The PDK used here is IHP SG13G2 with a modified .lib file: the timing, capacitance and power values were changed, while the .lef, .gds and wire RC files are unchanged. All results below are for the modified .lib, and differ from what the original PDK gives.

[src/rtl/arb_mux2_1_pkg.sv]
// arb_mux2_1_pkg: shared types and encodings for the two-input round-robin merge
package arb_mux2_1_pkg;
    typedef enum logic [1:0] {ARB_IDLE, ARB_G1, ARB_G2} arb_state_e;
    typedef enum logic [1:0] {GNT_NONE, GNT_IN1, GNT_IN2} grant_e;
    localparam logic SEL_IN1 = 1'b0;
    localparam logic SEL_IN2 = 1'b1;
    localparam int CNT_W = 8;
endpackage

[src/rtl/arb_mux2_1_if.sv]
// arb_mux2_1_if: two valid/ready producer streams and one tagged consumer stream
interface arb_mux2_1_if #(parameter int WIDTH = 8);
    logic [WIDTH-1:0] in1_data;
    logic             in1_valid;
    logic             in1_ready;
    logic [WIDTH-1:0] in2_data;
    logic             in2_valid;
    logic             in2_ready;
    logic [WIDTH-1:0] out_data;
    logic             out_valid;
    logic             out_ready;
    logic             out_sel;
    modport slave (
        input  in1_data, in1_valid, in2_data, in2_valid, out_ready,
        output in1_ready, in2_ready, out_data, out_valid, out_sel
    );
    modport master (
        output in1_data, in1_valid, in2_data, in2_valid, out_ready,
        input  in1_ready, in2_ready, out_data, out_valid, out_sel
    );
endinterface

[src/rtl/arb_mux2_1_grant2.sv]
// arb_grant2: combinational round-robin grant with bounded burst length
module arb_grant2
    import arb_mux2_1_pkg::*;
#(
    parameter int MAX_BURST = 4
) (
    input  arb_state_e       state,
    input  logic [CNT_W-1:0] cnt,
    input  logic             prio,
    input  logic             v1,
    input  logic             v2,
    output grant_e           grant
);
    localparam logic [CNT_W-1:0] MB = CNT_W'(MAX_BURST);
    logic stay1, stay2;
    assign stay1 = v1 && (cnt < MB || !v2);
    assign stay2 = v2 && (cnt < MB || !v1);
    // IDLE breaks ties with prio; a busy side keeps the grant until its burst is used up
    assign grant = (state == ARB_G1) ? (stay1 ? GNT_IN1 : v2 ? GNT_IN2 : GNT_NONE)
                 : (state == ARB_G2) ? (stay2 ? GNT_IN2 : v1 ? GNT_IN1 : GNT_NONE)
                 : (v1 && v2) ? ((prio == SEL_IN2) ? GNT_IN2 : GNT_IN1)
                 : v1 ? GNT_IN1 : v2 ? GNT_IN2 : GNT_NONE;
endmodule

[src/rtl/arb_mux2_1.sv]
// arb_mux2_1: round-robin merge of two streams into one registered, source-tagged stream
module arb_mux2_1
    import arb_mux2_1_pkg::*;
#(
    parameter int WIDTH      = 8,
    parameter int MAX_BURST  = 4,
    parameter int PRIO_RESET = 0
) (
    input  logic          clk,
    input  logic          rst,
    input  logic          enable,
    arb_mux2_1_if.slave   bus,
    output logic          busy
);
    arb_state_e       state;
    arb_state_e       acc_state;
    logic [CNT_W-1:0] cnt;
    logic             prio;
    grant_e           grant;
    logic             load_ok, acc1, acc2;

    arb_grant2 #(.MAX_BURST(MAX_BURST)) u_grant (
        .state(state),
        .cnt  (cnt),
        .prio (prio),
        .v1   (bus.in1_valid),
        .v2   (bus.in2_valid),
        .grant(grant)
    );

    assign load_ok       = !bus.out_valid || bus.out_ready;
    assign bus.in1_ready = !rst && enable && load_ok && grant == GNT_IN1;
    assign bus.in2_ready = !rst && enable && load_ok && grant == GNT_IN2;
    assign acc1          = bus.in1_ready && bus.in1_valid;
    assign acc2          = bus.in2_ready && bus.in2_valid;
    assign acc_state     = acc2 ? ARB_G2 : ARB_G1;
    assign busy          = state != ARB_IDLE || bus.out_valid;

    always_ff @(posedge clk) begin
        if (rst) begin
            state         <= ARB_IDLE;
            cnt           <= '0;
            prio          <= 1'(PRIO_RESET);
            bus.out_valid <= 1'b0;
            bus.out_data  <= '0;
            bus.out_sel   <= SEL_IN1;
        end else begin
            if (acc1 || acc2) begin
                bus.out_valid <= 1'b1;
                bus.out_data  <= acc2 ? bus.in2_data : bus.in1_data;
                bus.out_sel   <= acc2 ? SEL_IN2 : SEL_IN1;
            end else if (bus.out_ready) begin
                bus.out_valid <= 1'b0;
            end
            if (acc1 || acc2) begin
                state <= acc_state;
                cnt   <= (state != acc_state) ? CNT_W'(1)
                       : (cnt == CNT_W'(MAX_BURST)) ? cnt : cnt + 1'b1;
                prio  <= acc2 ? SEL_IN1 : SEL_IN2;
            end else if (!enable || (!bus.in1_valid && !bus.in2_valid)) begin
                state <= ARB_IDLE;
                cnt   <= '0;
            end
        end
    end
endmodule

[src/flat_wrapper.sv]
// flat-port wrapper written by rule: the top's interface ports become plain ports
module arb_mux2_1_flat import arb_mux2_1_pkg::*;
#(
    parameter int WIDTH      = 8,
    parameter int MAX_BURST  = 4,
    parameter int PRIO_RESET = 0
)
  (clk, rst, enable, busy, bus_in1_data, bus_in1_valid, bus_in2_data, bus_in2_valid, bus_out_ready, bus_in1_ready, bus_in2_ready, bus_out_data, bus_out_valid, bus_out_sel);
  arb_mux2_1_if #(.WIDTH(WIDTH)) bus_i ();
  input  logic clk;
  input  logic rst;
  input  logic enable;
  output logic busy;
  input wire logic [$bits(bus_i.in1_data)-1:0] bus_in1_data;
  input wire logic [$bits(bus_i.in1_valid)-1:0] bus_in1_valid;
  input wire logic [$bits(bus_i.in2_data)-1:0] bus_in2_data;
  input wire logic [$bits(bus_i.in2_valid)-1:0] bus_in2_valid;
  input wire logic [$bits(bus_i.out_ready)-1:0] bus_out_ready;
  output wire logic [$bits(bus_i.in1_ready)-1:0] bus_in1_ready;
  output wire logic [$bits(bus_i.in2_ready)-1:0] bus_in2_ready;
  output wire logic [$bits(bus_i.out_data)-1:0] bus_out_data;
  output wire logic [$bits(bus_i.out_valid)-1:0] bus_out_valid;
  output wire logic [$bits(bus_i.out_sel)-1:0] bus_out_sel;
  assign bus_i.in1_data = bus_in1_data;
  assign bus_i.in1_valid = bus_in1_valid;
  assign bus_i.in2_data = bus_in2_data;
  assign bus_i.in2_valid = bus_in2_valid;
  assign bus_i.out_ready = bus_out_ready;
  assign bus_in1_ready = bus_i.in1_ready;
  assign bus_in2_ready = bus_i.in2_ready;
  assign bus_out_data = bus_i.out_data;
  assign bus_out_valid = bus_i.out_valid;
  assign bus_out_sel = bus_i.out_sel;
  arb_mux2_1 #(.WIDTH(WIDTH), .MAX_BURST(MAX_BURST), .PRIO_RESET(PRIO_RESET)) u_core (.clk(clk), .rst(rst), .enable(enable), .bus(bus_i), .busy(busy));
endmodule
[config.mk]
export PLATFORM = ihp-sg13g2
export DESIGN_NAME = arb_mux2_1_flat
export DESIGN_NICKNAME = d
export VERILOG_FILES = /design/src/rtl/arb_mux2_1_pkg.sv /design/src/rtl/arb_mux2_1_if.sv /design/src/rtl/arb_mux2_1_grant2.sv /design/src/rtl/arb_mux2_1.sv /design/src/flat_wrapper.sv
export SDC_FILE = /design/constraint.sdc
export NUM_CORES = 1
export LEC_CHECK = 0
export ABC_AREA = 1
export BUFFER_PORTS_ARGS = -buffer_cell sg13g2_buf_2
export CORE_MARGIN = 20
export CORE_UTILIZATION = 50
export DETAILED_ROUTE_END_ITERATION = 8
export HOLD_SLACK_MARGIN = 0.1
export LIB_FILES = /design/modified/sg13g2_stdcell_typ_1p20V_25C.lib
export PLACE_DENSITY = 0.8
export SLEW_MARGIN = 0
export SYNTH_ARGS = -nofsm -noshare
export SYNTH_HDL_FRONTEND = slang
export SYNTH_HIERARCHICAL = 1
export SYNTH_SLANG_ARGS = --single-unit
[constraint.sdc]
create_clock -name clk -period 3.8 [get_ports clk]
set_input_delay 1.14 -clock clk [delete_from_list [all_inputs] [get_ports clk]]
set_output_delay 1.14 -clock clk [all_outputs]
set_load 0.02 [all_outputs]
[ihp-sg13g2_excerpts/config.mk]
# Some lines of ihp-sg13g2/config.mk
# The design's config.mk overrides what is set with ?=.
export DONT_USE_CELLS += \
sg13g2_lgcp_1 \
sg13g2_sighold \
sg13g2_slgcp_1 \
sg13g2_dfrbp_2
export IO_PLACER_V ?= Metal2
export IO_PLACER_H ?= Metal3
export CORE_MARGIN ?= 17.5
export PLACE_DENSITY ?= 0.65
export MIN_ROUTING_LAYER    ?= Metal2
export MAX_ROUTING_LAYER    ?= Metal5
[ihp-sg13g2_excerpts/tech.lef]
# Some lines of ihp-sg13g2/lef/sg13g2_tech.lef
LAYER Metal1
  TYPE ROUTING ;
  DIRECTION HORIZONTAL ;
  PITCH 0.42 ;
  WIDTH 0.16 ;
END Metal1
LAYER Metal2
  TYPE ROUTING ;
  DIRECTION VERTICAL ;
  PITCH 0.48 ;
  WIDTH 0.20 ;
END Metal2
LAYER Metal3
  TYPE ROUTING ;
  DIRECTION HORIZONTAL ;
  PITCH 0.42 ;
  WIDTH 0.20 ;
END Metal3
LAYER Metal4
  TYPE ROUTING ;
  DIRECTION VERTICAL ;
  PITCH 0.48 ;
  WIDTH 0.20 ;
END Metal4
LAYER Metal5
  TYPE ROUTING ;
  DIRECTION HORIZONTAL ;
  PITCH 0.42 ;
  WIDTH 0.20 ;
END Metal5
# Some lines of ihp-sg13g2/lef/sg13g2_stdcell.lef
SITE CoreSite
  CLASS CORE ;
  SIZE 0.48 BY 3.78 ;
END CoreSite
[ihp-sg13g2_excerpts/setRC.tcl]
# Some lines of ihp-sg13g2/setRC.tcl
# Resistance in kohm and capacitance in pF, per um of wire. Final timing uses extracted values instead.
set_layer_rc -layer Metal2 -resistance 2.53519E-03 -capacitance 1.69121E-04
set_layer_rc -layer Metal3 -resistance 1.54329E-03 -capacitance 1.82832E-04
set_layer_rc -layer Metal4 -resistance 6.31424E-04 -capacitance 1.66454E-04
set_layer_rc -layer Metal5 -resistance 6.84051E-04 -capacitance 8.57431E-05
set_wire_rc -signal -resistance 2.07259E-03 -capacitance 1.73072E-04
set_wire_rc -clock -resistance 2.48603E-03 -capacitance 1.44812E-04
[ihp-sg13g2_excerpts/modified/cells.lib]
/* modified .lib: these are not the original PDK's values */
/* Excerpt of the modified library that the flow read. Cells: for some kinds of gate, the type with
   the most instances after synthesis (run 1). Some cells of the worst setup path after layout (run
   1) are included. Some of that path's arcs have their delay table, with only the index points near
   the path's slews and loads. Further tables are examples, with their first few index points only.
   Other cells, attributes and tables are omitted. */
/* /design/modified/sg13g2_stdcell_typ_1p20V_25C.lib (modified) */
library (sg13g2_stdcell_typ_1p20V_25C) {
  delay_model : table_lookup;
  capacitive_load_unit (1,pf);
  leakage_power_unit : "1pW";
  time_unit : "1ns";
  voltage_unit : "1V";
  nom_voltage : 1.2;
  power_lut_template (POWER_7x7ds1) {
    variable_1 : input_transition_time;
    variable_2 : total_output_net_capacitance;
  }
  lu_table_template (TIMING_DELAY_7x7ds1) {
    variable_1 : input_net_transition;
    variable_2 : total_output_net_capacitance;
  }
  power_lut_template (passive_POWER_7x1ds1) {
    variable_1 : input_transition_time;
  }
  cell (sg13g2_a221oi_1) {
    area : 14.5152;
    cell_leakage_power : 189.427;
    pin (Y) {
      direction : "output";
      function : "!((A1*A2)+(B1*B2)+C1)";
      timing () {
        related_pin : "A1";
        timing_sense : negative_unate;
        timing_type : combinational;
        cell_rise (TIMING_DELAY_7x7ds1) {
          index_1 ("0.0186, 0.0966");
          index_2 ("0.001, 0.0234");
          values ( \
            "0.10679, 0.30735", \
            "0.135137, 0.3378" \
          );
        }
      }
    }
    pin (A1) {
      direction : "input";
      capacitance : 0.00275889;
      rise_capacitance : 0.00273536;
      fall_capacitance : 0.00278242;
    }
    pin (A2) {
      direction : "input";
      capacitance : 0.0027923;
      rise_capacitance : 0.00283721;
      fall_capacitance : 0.0027474;
    }
    pin (B1) {
      direction : "input";
      capacitance : 0.00271981;
      rise_capacitance : 0.00271208;
      fall_capacitance : 0.00272755;
    }
    pin (B2) {
      direction : "input";
      capacitance : 0.00280915;
      rise_capacitance : 0.00286928;
      fall_capacitance : 0.00274902;
    }
    pin (C1) {
      direction : "input";
      capacitance : 0.00265599;
      rise_capacitance : 0.00272803;
      fall_capacitance : 0.00258394;
    }
  }
  cell (sg13g2_buf_1) {
    area : 7.2576;
    cell_leakage_power : 148.928;
    pin (X) {
      direction : "output";
      function : "A";
    }
    pin (A) {
      direction : "input";
      capacitance : 0.00244446;
      rise_capacitance : 0.00247615;
      fall_capacitance : 0.00241277;
    }
  }
  cell (sg13g2_buf_2) {
    area : 9.072;
    pin (X) {
      direction : "output";
      function : "A";
      timing () {
        related_pin : "A";
        timing_sense : positive_unate;
        timing_type : combinational;
        cell_rise (TIMING_DELAY_7x7ds1) {
          index_1 ("0.0186, 0.0966");
          index_2 ("0.001, 0.0468");
          values ( \
            "0.0644785, 0.145132", \
            "0.107535, 0.189431" \
          );
        }
      }
    }
    pin (A) {
      direction : "input";
      capacitance : 0.0028288;
      rise_capacitance : 0.00287604;
      fall_capacitance : 0.00278156;
    }
  }
  cell (sg13g2_dfrbpq_1) {
    area : 48.9888;
    cell_leakage_power : 949.56;
    pin (Q) {
      direction : "output";
      function : "IQ";
      timing () {
        related_pin : "CLK";
        timing_sense : non_unate;
        timing_type : rising_edge;
        cell_rise (TIMING_DELAY_7x7ds1) {
          index_1 ("0.0186, 0.0966, 0.174");
          index_2 ("0.001, 0.0234, 0.039");
          values ( \
            "0.112545, 0.15952, 0.190708", \
            "0.139596, 0.186985, 0.218256", \
            "0.158077, 0.20538, 0.236643" \
          );
        }
      }
    }
    pin (CLK) {
      direction : "input";
      capacitance : 0.00293586;
      rise_capacitance : 0.00314751;
      fall_capacitance : 0.00268893;
      internal_power () {
        rise_power (passive_POWER_7x1ds1) {
          index_1 ("0.0186, 0.0966, 0.174");
          values ( \
            "0.00872697, 0.0084218, 0.00844265" \
          );
        }
      }
    }
    pin (D) {
      direction : "input";
      capacitance : 0.0015048;
      rise_capacitance : 0.0014941;
      fall_capacitance : 0.0015155;
    }
    pin (RESET_B) {
      direction : "input";
      capacitance : 0.00539186;
      rise_capacitance : 0.00540239;
      fall_capacitance : 0.00538308;
    }
    ff (IQ,IQN) {
      clear : "RESET_B'";
      clocked_on : "CLK";
      next_state : "D";
    }
  }
  cell (sg13g2_inv_1) {
    area : 5.4432;
    cell_leakage_power : 122.226;
    pin (Y) {
      direction : "output";
      function : "!(A)";
      timing () {
        related_pin : "A";
        timing_sense : negative_unate;
        timing_type : combinational;
        cell_fall (TIMING_DELAY_7x7ds1) {
          index_1 ("0.0186, 0.0966, 0.174");
          index_2 ("0.001, 0.0234");
          values ( \
            "0.0178954, 0.0649334", \
            "0.0357158, 0.106065", \
            "0.0453661, 0.136706" \
          );
        }
      }
    }
    pin (A) {
      direction : "input";
      capacitance : 0.00326889;
      rise_capacitance : 0.00332789;
      fall_capacitance : 0.00320991;
    }
  }
  cell (sg13g2_nand2_1) {
    area : 7.2576;
    cell_leakage_power : 101.557;
    pin (Y) {
      direction : "output";
      function : "!(A*B)";
      internal_power () {
        related_pin : "B";
        rise_power (POWER_7x7ds1) {
          index_1 ("0.0186, 0.0966");
          index_2 ("0.001, 0.0234, 0.039");
          values ( \
            "0.00166879, 0.00179501, 0.0017739", \
            "0.00153828, 0.00167855, 0.001683" \
          );
        }
      }
    }
    pin (A) {
      direction : "input";
      capacitance : 0.00328996;
      rise_capacitance : 0.00333751;
      fall_capacitance : 0.00324241;
    }
    pin (B) {
      direction : "input";
      capacitance : 0.00339506;
      rise_capacitance : 0.00352947;
      fall_capacitance : 0.00326063;
    }
  }
  cell (sg13g2_nand2_2) {
    area : 10.8864;
    pin (Y) {
      direction : "output";
      function : "!(A*B)";
      timing () {
        related_pin : "B";
        timing_sense : negative_unate;
        timing_type : combinational;
        cell_fall (TIMING_DELAY_7x7ds1) {
          index_1 ("0.0186, 0.0966, 0.174");
          index_2 ("0.001, 0.0468");
          values ( \
            "0.0264964, 0.105216", \
            "0.0453108, 0.134421", \
            "0.0558738, 0.159345" \
          );
        }
      }
    }
    pin (A) {
      direction : "input";
      capacitance : 0.00637445;
      rise_capacitance : 0.00648001;
      fall_capacitance : 0.00626889;
    }
    pin (B) {
      direction : "input";
      capacitance : 0.00651297;
      rise_capacitance : 0.00678563;
      fall_capacitance : 0.0062403;
    }
  }
  cell (sg13g2_nand2b_1) {
    area : 9.072;
    pin (Y) {
      direction : "output";
      function : "!(!A_N*B)";
      timing () {
        related_pin : "B";
        timing_sense : negative_unate;
        timing_type : combinational;
        cell_rise (TIMING_DELAY_7x7ds1) {
          index_1 ("0.0186, 0.0966, 0.174");
          index_2 ("0.001, 0.0234, 0.039");
          values ( \
            "0.0206638, 0.0714849, 0.10579", \
            "0.041348, 0.105724, 0.140881", \
            "0.0522768, 0.133098, 0.172179" \
          );
        }
      }
    }
    pin (A_N) {
      direction : "input";
      capacitance : 0.00255609;
      rise_capacitance : 0.00259019;
      fall_capacitance : 0.00252198;
    }
    pin (B) {
      direction : "input";
      capacitance : 0.00344892;
      rise_capacitance : 0.00358383;
      fall_capacitance : 0.00331403;
    }
  }
  cell (sg13g2_nor2_1) {
    area : 7.2576;
    cell_leakage_power : 107.801;
    pin (Y) {
      direction : "output";
      function : "!(A+B)";
      timing () {
        related_pin : "A";
        timing_sense : negative_unate;
        timing_type : combinational;
        cell_fall (TIMING_DELAY_7x7ds1) {
          index_1 ("0.0186, 0.0966");
          index_2 ("0.001, 0.0234");
          values ( \
            "0.0253985, 0.0774261", \
            "0.0519511, 0.124479" \
          );
        }
      }
      internal_power () {
        related_pin : "B";
        rise_power (POWER_7x7ds1) {
          index_1 ("0.0186, 0.0966");
          index_2 ("0.001, 0.0234, 0.039");
          values ( \
            "0.00193233, 0.00229375, 0.00229592", \
            "0.00186016, 0.00207464, 0.00210536" \
          );
        }
      }
    }
    pin (A) {
      direction : "input";
      capacitance : 0.00285824;
      rise_capacitance : 0.00283145;
      fall_capacitance : 0.00288503;
    }
    pin (B) {
      direction : "input";
      capacitance : 0.00274392;
      rise_capacitance : 0.0028132;
      fall_capacitance : 0.00267462;
    }
  }
  cell (sg13g2_nor2_2) {
    area : 10.8864;
    pin (Y) {
      direction : "output";
      function : "!(A+B)";
      timing () {
        related_pin : "B";
        timing_sense : negative_unate;
        timing_type : combinational;
        cell_rise (TIMING_DELAY_7x7ds1) {
          index_1 ("0.0186, 0.0966, 0.174");
          index_2 ("0.001, 0.0234");
          values ( \
            "0.0313715, 0.10031", \
            "0.0521007, 0.134574", \
            "0.0627675, 0.163229" \
          );
        }
      }
    }
    pin (A) {
      direction : "input";
      capacitance : 0.00545512;
      rise_capacitance : 0.00541214;
      fall_capacitance : 0.0054981;
    }
    pin (B) {
      direction : "input";
      capacitance : 0.00526806;
      rise_capacitance : 0.00540605;
      fall_capacitance : 0.00513006;
    }
  }
  cell (sg13g2_nor2b_1) {
    area : 9.072;
    pin (Y) {
      direction : "output";
      function : "!(A+!B_N)";
      timing () {
        related_pin : "B_N";
        timing_sense : positive_unate;
        timing_type : combinational;
        cell_rise (TIMING_DELAY_7x7ds1) {
          index_1 ("0.0966, 0.174");
          index_2 ("0.001, 0.0234");
          values ( \
            "0.106483, 0.239355", \
            "0.128259, 0.261313" \
          );
        }
      }
    }
    pin (A) {
      direction : "input";
      capacitance : 0.00274807;
      rise_capacitance : 0.00281754;
      fall_capacitance : 0.00267861;
    }
    pin (B_N) {
      direction : "input";
      capacitance : 0.00212997;
      rise_capacitance : 0.00215836;
      fall_capacitance : 0.0021016;
    }
  }
  cell (sg13g2_o21ai_1) {
    area : 9.072;
    cell_leakage_power : 279.874;
    pin (Y) {
      direction : "output";
      function : "!((A1+A2)*B1)";
      timing () {
        related_pin : "A1";
        timing_sense : negative_unate;
        timing_type : combinational;
        cell_rise (TIMING_DELAY_7x7ds1) {
          index_1 ("0.0186, 0.0966");
          index_2 ("0.001, 0.0234");
          values ( \
            "0.0454522, 0.152066", \
            "0.0648368, 0.174102" \
          );
        }
      }
    }
    pin (A1) {
      direction : "input";
      capacitance : 0.00424815;
      rise_capacitance : 0.00436487;
      fall_capacitance : 0.00413144;
    }
    pin (A2) {
      direction : "input";
      capacitance : 0.00420916;
      rise_capacitance : 0.0044447;
      fall_capacitance : 0.00397361;
    }
    pin (B1) {
      direction : "input";
      capacitance : 0.00404413;
      rise_capacitance : 0.00415752;
      fall_capacitance : 0.00393075;
    }
  }
  cell (sg13g2_tiehi) {
    area : 7.2576;
    cell_leakage_power : 82.4539;
    pin (L_HI) {
      direction : "output";
      function : "1";
    }
  }
  cell (sg13g2_xnor2_1) {
    area : 14.5152;
    cell_leakage_power : 395.377;
    pin (Y) {
      direction : "output";
      function : "!(A^B)";
      timing () {
        related_pin : "A";
        timing_sense : non_unate;
        timing_type : combinational;
        cell_rise (TIMING_DELAY_7x7ds1) {
          index_1 ("0.0186, 0.0966");
          index_2 ("0.001, 0.0234");
          values ( \
            "0.0565719, 0.193872", \
            "0.0852153, 0.227326" \
          );
        }
      }
    }
    pin (A) {
      direction : "input";
      capacitance : 0.00764563;
      rise_capacitance : 0.00769077;
      fall_capacitance : 0.0076005;
    }
    pin (B) {
      direction : "input";
      capacitance : 0.0069201;
      rise_capacitance : 0.00694907;
      fall_capacitance : 0.00689113;
    }
  }
}
# results with the modified .lib
# ---- The excerpt's cells in the synthesized netlist (run 1)
# cell count area_um2
set synth_cell_usage {}
lappend synth_cell_usage {nand2_1 37 268.5}
lappend synth_cell_usage {inv_1 26 141.5}
lappend synth_cell_usage {nor2_1 24 174.2}
lappend synth_cell_usage {dfrbpq_1 21 1028.8}
lappend synth_cell_usage {o21ai_1 14 127.0}
lappend synth_cell_usage {nor2_2 8 87.1}
lappend synth_cell_usage {nor2b_1 7 63.5}
lappend synth_cell_usage {xnor2_1 4 58.1}
lappend synth_cell_usage {nand2_2 4 43.5}
lappend synth_cell_usage {a221oi_1 3 43.5}
lappend synth_cell_usage {nand2b_1 2 18.1}
lappend synth_cell_usage {buf_1 2 14.5}
lappend synth_cell_usage {tiehi 1 7.3}
lappend synth_cell_usage {{types not in the excerpt (14)} 31 344.7}
lappend synth_cell_usage {total 184 2420.4}

# ---- Slew, load and delay along the final worst setup path (run 1)
# With extracted wires. A load is pins plus wire; the timer also models wire resistance, so a delay can differ from the table's value at that load.
dict set report layout_path_start {
  kind {input to output}
  input_arrival_ns 1.1400
}
# cell pins edge_in_out input_wire_delay_ns in_slew_ns load_cap_pF cell_delay_ns out_arrival_ns
set layout_arcs {}
lappend layout_arcs {buf_2 A->X fall->fall 0.0000 0.0001 0.0289 0.1030 1.2430}
lappend layout_arcs {nand2b_1 B->Y fall->rise 0.0001 0.0638 0.0031 0.0381 1.2812}
lappend layout_arcs {nor2_1 A->Y rise->fall 0.0000 0.0283 0.0060 0.0408 1.3220}
lappend layout_arcs {nor2_2 B->Y fall->rise 0.0000 0.0316 0.0078 0.0565 1.3785}
lappend layout_arcs {nand2_2 B->Y rise->fall 0.0001 0.0509 0.0123 0.0546 1.4332}
lappend layout_arcs {nand2_1 B->Y fall->rise 0.0001 0.0402 0.0077 0.0428 1.4762}
lappend layout_arcs {inv_1 A->Y rise->fall 0.0000 0.0368 0.0072 0.0367 1.5129}
lappend layout_arcs {nor2_1 B->Y fall->rise 0.0000 0.0278 0.0121 0.1053 1.6182}
lappend layout_arcs {nor2b_1 B_N->Y rise->rise 0.0000 0.1156 0.0034 0.1258 1.7441}
lappend layout_arcs {buf_2 A->X rise->rise 0.0000 0.0510 0.0223 0.1199 1.8640}
dict set report layout_capture {
  arrival_ns 1.8643
  t_required_ns 2.6600
  slack_ns 0.7957
}

# results with the modified .lib
==> key figures, run 1 <==
Setup path
  • CP Launch Type: input port
  • CP required: 2.66 ns
  • Origin of the critical flop-to-flop path: u_core/cnt[6]
  • Crit path kind: input port to output port
  • Critical Path AT: 1.86 ns
  • Crit. End Element: output port
  • CP startpoint: bus_in1_valid
  • Crit-path max FO: 6

Clock network
  • CTS H-tree lvls: 2
  • Post-CTS sizing: 0
  • CTS tree: built
  • Hold_buf cts: 0
  • Clock sink count: 21
  • CTS buffer count: 5
  • Clk pin slew, worst setup/hold paths: 0.08 ns
  • Clock Tree Root: buf_2
  • Postcts setup bufs: 0
  • Skew-Pair Late Insertion Delay: 0.23 ns
  • CTS Buffer Depth: 2

Timing
  • Final period util: 79.1%
  • Worst slew pin tran: 0.378 ns
  • Setup TNS: 0 ns
  • Pins over their fanout limit: 0
  • Max Slew Vio Count: 0
  • Skew final: 0.00557 ns
  • RSZ-0062 raised after global routing: false
  • Setup ws final: 0.796 ns
  • Max Fclk: 0.333 GHz
  • Final setup fails: 0
  • Final min period: 3.00 ns
  • Final Hold Fails: 0
  • Rel. slew slack: 84.9%

Synth
  • Post-synth top area share: 42.5%
  • Post-Syn Instances: 184
  • Commonest cells post-synth: nand2_1 (37), inv_1 (26), nor2_1 (24)
  • Top post-synthesis cells by area: dfrbpq_1 (43%), nand2_1 (11%), nor2_1 (7.2%)
  • Synth Warn #: 5
  • Most frequent cell after synthesis: nand2_1
  • Post-synthesis cell area: 2420 um2
  • Cell variety after synth: 27
  • Post-synthesis sequential area ratio: 42.5%
  • Syn avg cell area: 13.2 um2
  • FF+latch count, synth: 21
  • Yosys top cell by area: dfrbpq_1
  • Ys flop type: dfrbpq_1

Global routing
  • Gr ovfl total: 0
  • Metal3 usage: 9.08%
  • First-pass GRT wire length: 7110 um
  • Vias in the first global route: 1231
  • Metal4 Use GR: 0%
  • GRT Overall Usage: 5.31%
  • Initial antenna violation count: 0
  • Gr busiest metal: Metal2
  • Largest net degree at the start of global routing: 9
  • Metal2 Use GR: 12.6%

Floorplan
  • # IOs: 35
  • DIE WIDTH: 110 um
  • Die area: 12000 um2
  • Rows: 17
  • Core area: 4440 um2
  • Tap Cells: 0
  • Die height: 110 um
  • Initial Utilization: 54.5%

Worst hold path
  • Class of the worst hold path: register to register
  • Hold path startpoint: u_core/bus.out_sel

Power and ir drop
  • Final Total Pwr: 355 uW
  • VDD IR max: 1.04 mV
  • Leak Pwr: 157 nW
  • PwrDens: 122 nW/um2

Finish
  • Fill cells: 249
  • Nets: 268
  • FF/Latch Area: 1030 um2
  • Area grow syn2layout: 20.6%
  • Area of the multi-input gates: 1140 um2
  • Share of layout cells above drive strength 1: 23.9%
  • Final cell count without fillers: 247
  • Ant. Diodes: 0
  • Design Area, Final: 2920 um2

Route
  • DRC violations left: 0
  • Via/cell ratio: 4.83
  • WL Metal2: 2320 um
  • DRT antenna net count: 0
  • Vias: 1194
  • DR WL Metal4: 47 um
  • Post-Route WL: 4340 um
  • Metal3 WL: 1980 um
  • Drt pass-1 iters: 4
  • Initial drt markers: 36
  • Routed len/inst: 17.6 um

Place
  • Port Buffers: 34
  • Placed insts: 239
  • Placed Area: 2860 um2
  • DP Wirelength: 3520 um
  • Pre-CTS WS: 0.804 ns
  • Final Wtd Congestion: 0.570

Run
  • Max Cap Violations: 0

Status
  • Status: complete, no violations
cell usage in the layout (no fill, tap or decap), drive strengths merged:
master   n
dfrbpq  21
a221oi   3
xnor2    4
inv     33
nand3    7
nor4     1
nand2b   4
nor2b    8
xor2     1
nor2    32
nand4    2
nor3     9
o21ai   14
tiehi   21
a21oi    2
nand2   41
buf     44
routing by layer:
layer	vias to the layer above	share of wire, %
Metal1	690	-
Metal2	487	53
Metal3	17	46
Metal4	0	1.1
Metal5	-	0
state kept, by name, indices dropped and copies added (netlist names):
register	count
u_core/bus.out_data	8
u_core/cnt	8
u_core/state	2
u_core/bus.out_sel	1
u_core/bus.out_valid	1
u_core/prio	1
worst max-delay path, stage by stage:
cell and delay (ns):
buf_2 0.10, nand2b_1 0.04, nor2_1 0.04, nor2_2 0.06
nand2_2 0.05, nand2_1 0.04, inv_1 0.04, nor2_1 0.11
nor2b_1 0.13, buf_2 0.12
cell families (layout without fill, tap and decap cells):
group / Yosys count / after routing / share of synthesized area (%)
AO/OA/AOI/OAI: 19 / 19 / 7.80
XOR/XNOR: 5 / 5 / 3.00
buffers and inverters: 34 / 77 / 9.97
flip-flops: 21 / 21 / 42.5
other: 1 / 21 / 0.300
AND/OR/NAND/NOR: 104 / 104 / 36.4
per-stage QoR:
stage | utilization, % | hold slack, ns
after CTS | 65.7 | 0.241
after floorplan | - | 0.225
after detailed placement | 64.3 | 0.226
after global placement | 64.3 | 0.224
after global routing | 65.7 | 0.265
final | 65.7 | 0.244
power by group:
group / total (mW) / switching [mW] / internal, mW
sequential: 0.242 / 0.00258 / 0.239
clock: 0.0711 / 0.0499 / 0.0211
combinational: 0.0416 / 0.0266 / 0.0149
cell type report:
cell class	instances	share of cell area (%)
clock buffers	5	1.55
clock inverters	3	0.559
inverters	30	6.46
multi-input cells	128	39.2
flip-flops and latches	21	35.2
tie cells	21	5.22
repair buffers	39	11.8
final timing paths:
| path | depth (start not counted) | slack, ns | endpoint |
|---|---|---|---|
| min | 2 | 0.24 | u_core/bus.out_sel |
| max | 10 | 0.80 | bus_in2_ready |
| min reg2reg | 2 | 0.24 | u_core/bus.out_sel |
| max reg2reg | 16 | 2.04 | u_core/cnt[5] |
No activity file was read; power rests on OpenSTA's default activity.
==> run 2: changes to the inputs <==
--- a/config.mk
+++ b/config.mk
@@ -5,14 +5,14 @@
 export SDC_FILE = /design/constraint.sdc
 export NUM_CORES = 1
 export LEC_CHECK = 0
-export ABC_AREA = 1
+export ABC_AREA = 0
 export BUFFER_PORTS_ARGS = -buffer_cell sg13g2_buf_2
 export CORE_MARGIN = 20
 export CORE_UTILIZATION = 50
 export DETAILED_ROUTE_END_ITERATION = 8
 export HOLD_SLACK_MARGIN = 0.1
 export LIB_FILES = /design/modified/sg13g2_stdcell_typ_1p20V_25C.lib
-export PLACE_DENSITY = 0.8
+export PLACE_DENSITY = 0.82
 export SLEW_MARGIN = 0
 export SYNTH_ARGS = -nofsm -noshare
 export SYNTH_HDL_FRONTEND = slang
==> constraint.sdc (replaced) <==
create_clock -name clk -period 2.8 [get_ports clk]
set_input_delay 0.84 -clock clk [delete_from_list [all_inputs] [get_ports clk]]
set_output_delay 0.84 -clock clk [all_outputs]
set_load 0.02 [all_outputs]
# results with the modified .lib
==> key figures, run 2 <==
Synth
  • Most frequent cell after synthesis: nor2_1
  • Commonest cells post-synth: nor2_1 (26), dfrbpq_1 (21), a21oi_1 (12)
  • Post-synth top area share: 46.9% (+4.4 points)
  • Post-synthesis cell area: 2190 um2 (-9.4%)
  • Post-synthesis sequential area ratio: 46.9% (+4.4 points)
  • Yosys top cell by area: dfrbpq_1
  • Post-Syn Instances: 145 (-21%)
  • FF+latch count, synth: 21 (unchanged)
  • Cell variety after synth: 30 (+11%)
  • Synth Warn #: 5 (unchanged)
  • Ys flop type: dfrbpq_1
  • Syn avg cell area: 15.1 um2 (+15%)
  • Top post-synthesis cells by area: dfrbpq_1 (47%), nor2_1 (8.6%), a21oi_1 (5.0%)

Clock network
  • Postcts setup bufs: 0 (unchanged)
  • CTS H-tree lvls: 2 (unchanged)
  • CTS tree: built
  • Clk pin slew, worst setup/hold paths: 0.08 ns (about the same)
  • CTS buffer count: 5 (unchanged)
  • Post-CTS sizing: 0 (unchanged)
  • Clock sink count: 21 (unchanged)
  • Hold_buf cts: 0 (unchanged)
  • Clock Tree Root: buf_2
  • CTS Buffer Depth: 2 (unchanged)
  • Skew-Pair Late Insertion Delay: 0.24 ns (about the same)

Route
  • DR WL Metal4: 147 um (+210%)
  • Highest metal used: Metal4
  • Drt pass-1 iters: 4 (unchanged)
  • Via/cell ratio: 5.72 (+18%)
  • Vias: 1189 (-0.42%)
  • DRC violations left: 0 (unchanged)
  • WL Metal2: 2520 um (+8.7%)
  • Metal3 WL: 1820 um (-8.1%)
  • Routed len/inst: 21.5 um (+23%)
  • Post-Route WL: 4480 um (+3.2%)
  • DRT antenna net count: 0 (unchanged)
  • Initial drt markers: 111 (+210%)

Timing
  • Setup ws final: 0.532 ns (-0.264 ns)
  • Rel. slew slack: 81.5% (-3.4 points)
  • Max Fclk: 0.441 GHz
  • Final min period: 2.27 ns
  • Pins over their fanout limit: 0 (unchanged)
  • Skew final: 0.00981 ns (+0.00424 ns)
  • Max Slew Vio Count: 0 (unchanged)
  • Final period util: 81.0%
  • Worst slew pin tran: 0.464 ns (+0.0863 ns)
  • Final setup fails: 0 (unchanged)
  • RSZ-0062 raised after global routing: false
  • Final Hold Fails: 0 (unchanged)
  • Smallest hold slack: 0.247 ns (+0.00302 ns)
  • Setup TNS: 0 ns (unchanged)

Setup path
  • Worst path bufs/invs: 2 (-1)
  • CP delay by family, top: simple AND/OR/NAND/NOR gates
  • CP dominant cell by count: buf_2
  • Highest-delay cell along the critical path: buf_2
  • Critical Path AT: 1.43 ns (-0.43 ns)
  • Critical-path cell list: buf_2 > nand2b_2 > or2_1 > nor3_1 > buf_2
  • CP required: 1.96 ns (-0.70 ns)
  • CP Launch Type: input port
  • Crit. End Element: output port
  • Crit-path max FO: 6 (unchanged)
  • Crit path kind: input port to output port
  • CP peak stage delay: 0.15 ns (+0.02 ns)

Place
  • Final Wtd Congestion: 0.542 (-5.1%)
  • Port Buffers: 34 (unchanged)
  • DP Wirelength: 3630 um (+3.1%)
  • Pre-CTS WS: 0.535 ns (-0.269 ns)

Finish
  • Ant. Diodes: 0 (unchanged)
  • Fill cells: 224 (-10%)
  • Area grow syn2layout: 23.0%
  • Area of the multi-input gates: 1060 um2 (-7.5%)
  • Commonest non-fill, non-tap cell in the layout: buf_2
  • FF/Latch Area: 1030 um2 (unchanged)
  • Nets: 229 (-15%)
  • Biggest regs: u_core/bus.out_data x8, u_core/cnt x8, u_core/state x2
  • Most frequent cells in the layout: buf_2 (39), nor2_1 (26), dfrbpq_1 (21), tiehi (21), inv_1 (14)
  • Share of layout cells above drive strength 1: 22.6% (-1.3 points)

Floorplan
  • Rows: 16 (-1)
  • Tap Cells: 0 (unchanged)
  • DIE WIDTH: 106 um (-3.0%)
  • # IOs: 35 (unchanged)
  • Die area: 11300 um2 (-6.0%)
  • Die height: 106 um (-3.0%)
  • Initial Utilization: 55.2% (+0.66 points)
  • Core area: 3980 um2 (-10%)

Global routing
  • GRT Overall Usage: 5.88% (+0.57 points)
  • Largest net degree at the start of global routing: 9 (unchanged)
  • Vias in the first global route: 1152 (-6.4%)
  • First-pass GRT wire length: 7060 um (-0.70%)
  • Initial antenna violation count: 0 (unchanged)
  • Gr ovfl total: 0 (unchanged)

Power and ir drop
  • Final Total Pwr: 460 uW (+30%)
  • PwrDens: 171 nW/um2 (+40%)
  • VDD IR max: 1.11 mV (+7.0%)
  • Leak Pwr: 127 nW (-19%)

Run
  • Max Cap Violations: 0 (unchanged)

Status
  • Status: complete, no violations

Worst hold path
  • Class of the worst hold path: register to register
-- run 2: cell types whose count changed after synthesis, sizes merged, moves of 4 or more --
cell	change
a22oi	+6
inv	-19
a21oi	+10
a21o	+6
nand3	-4
nor2	-6
or2	+5
nand2	-33
nor2b	-5
o21ai	-9
nor4	+6
-- run 2: final cells by class --
| cell class | count | share of cell area, % |
|---|---|---|
| clock buffer | 5 | 1.68 |
| sequential | 21 | 38.1 |
| multi-input combinational | 109 | 39.2 |
| tie | 21 | 5.65 |
| timing repair buffer | 38 | 12.5 |
| clock inverter | 3 | 0.605 |
| inverter | 11 | 2.22 |
-- run 2: logic make-up after synthesis --
| kind of cell | Yosys count | synth area share, % |
|---|---|---|
| other | 1 | 0.331 |
| XOR/XNOR | 1 | 0.662 |
| buffers and inverters | 14 | 4.55 |
| AND/OR/NAND/NOR | 78 | 33.3 |
| flip-flops | 21 | 46.9 |
| AO/OA/AOI/OAI | 30 | 14.3 |
-- run 2: per-stage QoR --
| step | cells | instance area, um2 | utilization (%) |
|---|---|---|---|
| 2_1_floorplan | 165 | 2340 | - |
| 3_3_place_gp | 200 | 2640 | 66.3 |
| 3_5_place_dp | 200 | 2640 | 66.3 |
| 4_1_cts | 208 | 2700 | 67.8 |
| 5_1_grt | 208 | 2700 | 67.8 |
| 6_report | 208 | 2700 | 67.8 |
-- run 2: worst paths after layout --
path / start / endpoint / slack [ns] / cells past startpoint
min reg2reg: u_core/bus.out_data[5] / u_core/bus.out_data[5] / 0.25 / 2
max: rst / bus_in2_ready / 0.53 / 5
min: u_core/bus.out_data[5] / u_core/bus.out_data[5] / 0.25 / 2
max reg2reg: u_core/cnt[5] / u_core/cnt[3] / 0.94 / 9
-- run 2: routing by layer --
layer   vias to the layer above  track usage [%]
Metal1                      626                -
Metal5                        -                0
Metal2                      531             16.5
Metal3                       32             8.10
Metal4                        0                0
-- run 2: tightest hold or removal path, stage by stage (launching register included) --
cell and delay (ns):
dfrbpq_1 0.15, nand2_1 0.03, a21oi_1 0.05
-- run 2: power breakdown --
group          internal [mW]  switching (mW)
Sequential             0.322         0.00270
Clock                 0.0286          0.0676
Combinational         0.0139          0.0249
==> run 3: changes to the inputs <==
--- a/config.mk
+++ b/config.mk
@@ -5,14 +5,14 @@
 export SDC_FILE = /design/constraint.sdc
 export NUM_CORES = 1
 export LEC_CHECK = 0
-export ABC_AREA = 0
+export ABC_AREA = 1
 export BUFFER_PORTS_ARGS = -buffer_cell sg13g2_buf_2
 export CORE_MARGIN = 20
 export CORE_UTILIZATION = 50
 export DETAILED_ROUTE_END_ITERATION = 8
 export HOLD_SLACK_MARGIN = 0.1
 export LIB_FILES = /design/modified/sg13g2_stdcell_typ_1p20V_25C.lib
-export PLACE_DENSITY = 0.82
+export PLACE_DENSITY = 0.8
 export SLEW_MARGIN = 0
 export SYNTH_ARGS = -nofsm -noshare
 export SYNTH_HDL_FRONTEND = slang
==> constraint.sdc (replaced) <==
create_clock -name clk -period 2.3 [get_ports clk]
set_input_delay 0.69 -clock clk [delete_from_list [all_inputs] [get_ports clk]]
set_output_delay 0.69 -clock clk [all_outputs]
set_load 0.02 [all_outputs]
# results with the modified .lib
==> key figures, run 3 (synthesis results as in run 1) <==
Place
  • Port Buffers: 34 (unchanged)
  • Pre-CTS WS: 0.212 ns (-0.323 ns)
  • Placed Area: 2870 um2 (+8.7%)
  • Final Wtd Congestion: 0.564 (+4.1%)
  • DP Wirelength: 3550 um (-2.2%)

Setup path
  • CP peak stage delay: 0.13 ns (-0.02 ns)
  • CP required: 1.61 ns (-0.35 ns)
  • Crit path kind: input port to output port
  • Highest-delay cell along the critical path: nor2b_1
  • Critical-path cell list: buf_2 > nand2b_1 > nor2_1 > nor2_2 > nand2_2 > nand2_1 > inv_1 > nor2_1 > nor2b_1 > buf_2
  • Critical Path AT: 1.41 ns (-0.02 ns)
  • Worst path bufs/invs: 3 (+1)
  • CP delay by family, top: simple AND/OR/NAND/NOR gates
  • Crit-path max FO: 6 (unchanged)
  • Crit. End Element: output port
  • CP Launch Type: input port

Power and ir drop
  • VDD IR max: 1.97 mV (+77%)
  • PwrDens: 201 nW/um2 (+18%)
  • Leak Pwr: 152 nW (+20%)
  • Final Total Pwr: 588 uW (+28%)

Route
  • WL Metal2: 2300 um (-8.6%)
  • Routed len/inst: 17.6 um (-18%)
  • Post-Route WL: 4360 um (-2.8%)
  • DRT antenna net count: 0 (unchanged)
  • DR WL Metal4: 60 um (-59%)
  • Highest metal used: Metal4
  • Drt pass-1 iters: 4 (unchanged)
  • DRC violations left: 0 (unchanged)
  • Initial drt markers: 34 (-69%)
  • Metal3 WL: 2000 um (+9.8%)
  • Vias: 1210 (+1.8%)
  • Via/cell ratio: 4.88 (-15%)

Finish
  • Design Area, Final: 2930 um2 (+8.5%)
  • Area grow syn2layout: 21.0%
  • Fill cells: 251 (+12%)
  • Share of layout cells above drive strength 1: 24.2% (+1.6 points)
  • FF/Latch Area: 1030 um2 (unchanged)
  • Final Core Density: 65.9% (-1.9 points)
  • Biggest regs: u_core/bus.out_data x8, u_core/cnt x8, u_core/state x2
  • Area of the multi-input gates: 1140 um2 (+8.1%)
  • Nets: 269 (+17%)
  • Commonest non-fill, non-tap cell in the layout: buf_2
  • Most frequent cells in the layout: buf_2 (40), nand2_1 (37), inv_1 (29)
  • Ant. Diodes: 0 (unchanged)

Timing
  • Final Hold Fails: 0 (unchanged)
  • RSZ-0062 raised after global routing: false
  • Max Fclk: 0.476 GHz
  • Final period util: 91.3%
  • Setup ws final: 0.200 ns (-0.332 ns)
  • Pins over their fanout limit: 0 (unchanged)
  • Max Slew Vio Count: 0 (unchanged)
  • Rel. slew slack: 90.2% (+8.7 points)
  • Final setup fails: 0 (unchanged)
  • Final min period: 2.10 ns
  • Worst slew pin tran: 0.245 ns (-0.219 ns)
  • Setup TNS: 0 ns (unchanged)
  • Skew final: 0.00699 ns (-0.00281 ns)

Global routing
  • Largest net degree at the start of global routing: 9 (unchanged)
  • Initial antenna violation count: 0 (unchanged)
  • GRT Overall Usage: 5.48% (-0.40 points)
  • Gr ovfl total: 0 (unchanged)
  • First-pass GRT wire length: 7430 um (+5.3%)
  • Vias in the first global route: 1281 (+11%)

Run
  • Max Cap Violations: 0 (unchanged)

Clock network
  • Clock sink count: 21 (unchanged)
  • Clk pin slew, worst setup/hold paths: 0.07 ns (about the same)
  • CTS Buffer Depth: 2 (unchanged)
  • Skew-Pair Late Insertion Delay: 0.24 ns (about the same)
  • CTS buffer count: 5 (unchanged)
  • Postcts setup bufs: 0 (unchanged)
  • Hold_buf cts: 0 (unchanged)
  • Post-CTS sizing: 0 (unchanged)
  • CTS tree: built
  • CTS H-tree lvls: 2 (unchanged)
  • Clock Tree Root: buf_2

Worst hold path
  • Class of the worst hold path: register to register

Floorplan
  • Rows: 17 (+1)
  • Core area: 4440 um2 (+12%)
  • # IOs: 35 (unchanged)
  • Die area: 12000 um2 (+6.4%)
  • Die height: 110 um (+3.1%)
  • Initial Utilization: 54.5% (-0.66 points)
  • DIE WIDTH: 110 um (+3.1%)
  • Tap Cells: 0 (unchanged)

Status
  • Status: complete, no violations
run 3: cell count changes in the layout (fill, tap and decap cells not counted), moves of 4 or more:
cell,change
a21oi_1,-10
nor4_1,-5
a21o_1,-4
nand2_2,+4
inv_1,+15
o21ai_1,+9
a22oi_1,-6
or2_1,-5
nor2b_1,+5
nand2_1,+29
nor2_2,+8
nand3_1,+4
run 3: cell type report:
type / count / area share [%]
multi-input combinational: 128 / 39.0
sequential: 21 / 35.1
timing repair buffer: 40 / 12.1
inverter: 30 / 6.44
tie: 21 / 5.20
clock buffer: 5 / 1.55
clock inverter: 3 / 0.558
run 3: worst paths after layout:
path	from	to	slack, ns	depth (start not counted)
setup / recovery	bus_in1_valid	bus_in2_ready	0.20	10
hold / removal	u_core/bus.out_sel	u_core/bus.out_sel	0.24	2
setup reg to reg	u_core/cnt[6]	u_core/cnt[5]	0.68	17
hold reg to reg	u_core/bus.out_sel	u_core/bus.out_sel	0.24	2
run 3: per-layer routing:
metal,global-route usage [%],vias to the layer above
Metal5,0,-
Metal3,9.52,18
Metal4,0,0
Metal2,12.8,500
Metal1,-,692
run 3: per-stage QoR:
step,hold slack [ns],instances
2_1_floorplan,0.225,204
3_3_place_gp,0.222,240
3_5_place_dp,0.227,240
4_1_cts,0.242,248
5_1_grt,0.260,248
6_report,0.244,248
run 3: worst min-delay path: stages, from the launching register on:
cell and delay, ns:
dfrbpq_1 0.15, nand2_1 0.03, a21oi_1 0.05
run 3: power breakdown:
part / internal (mW) / switching (mW)
clock network: 0.0348 / 0.0840
logic: 0.0249 / 0.0442
registers: 0.396 / 0.00414
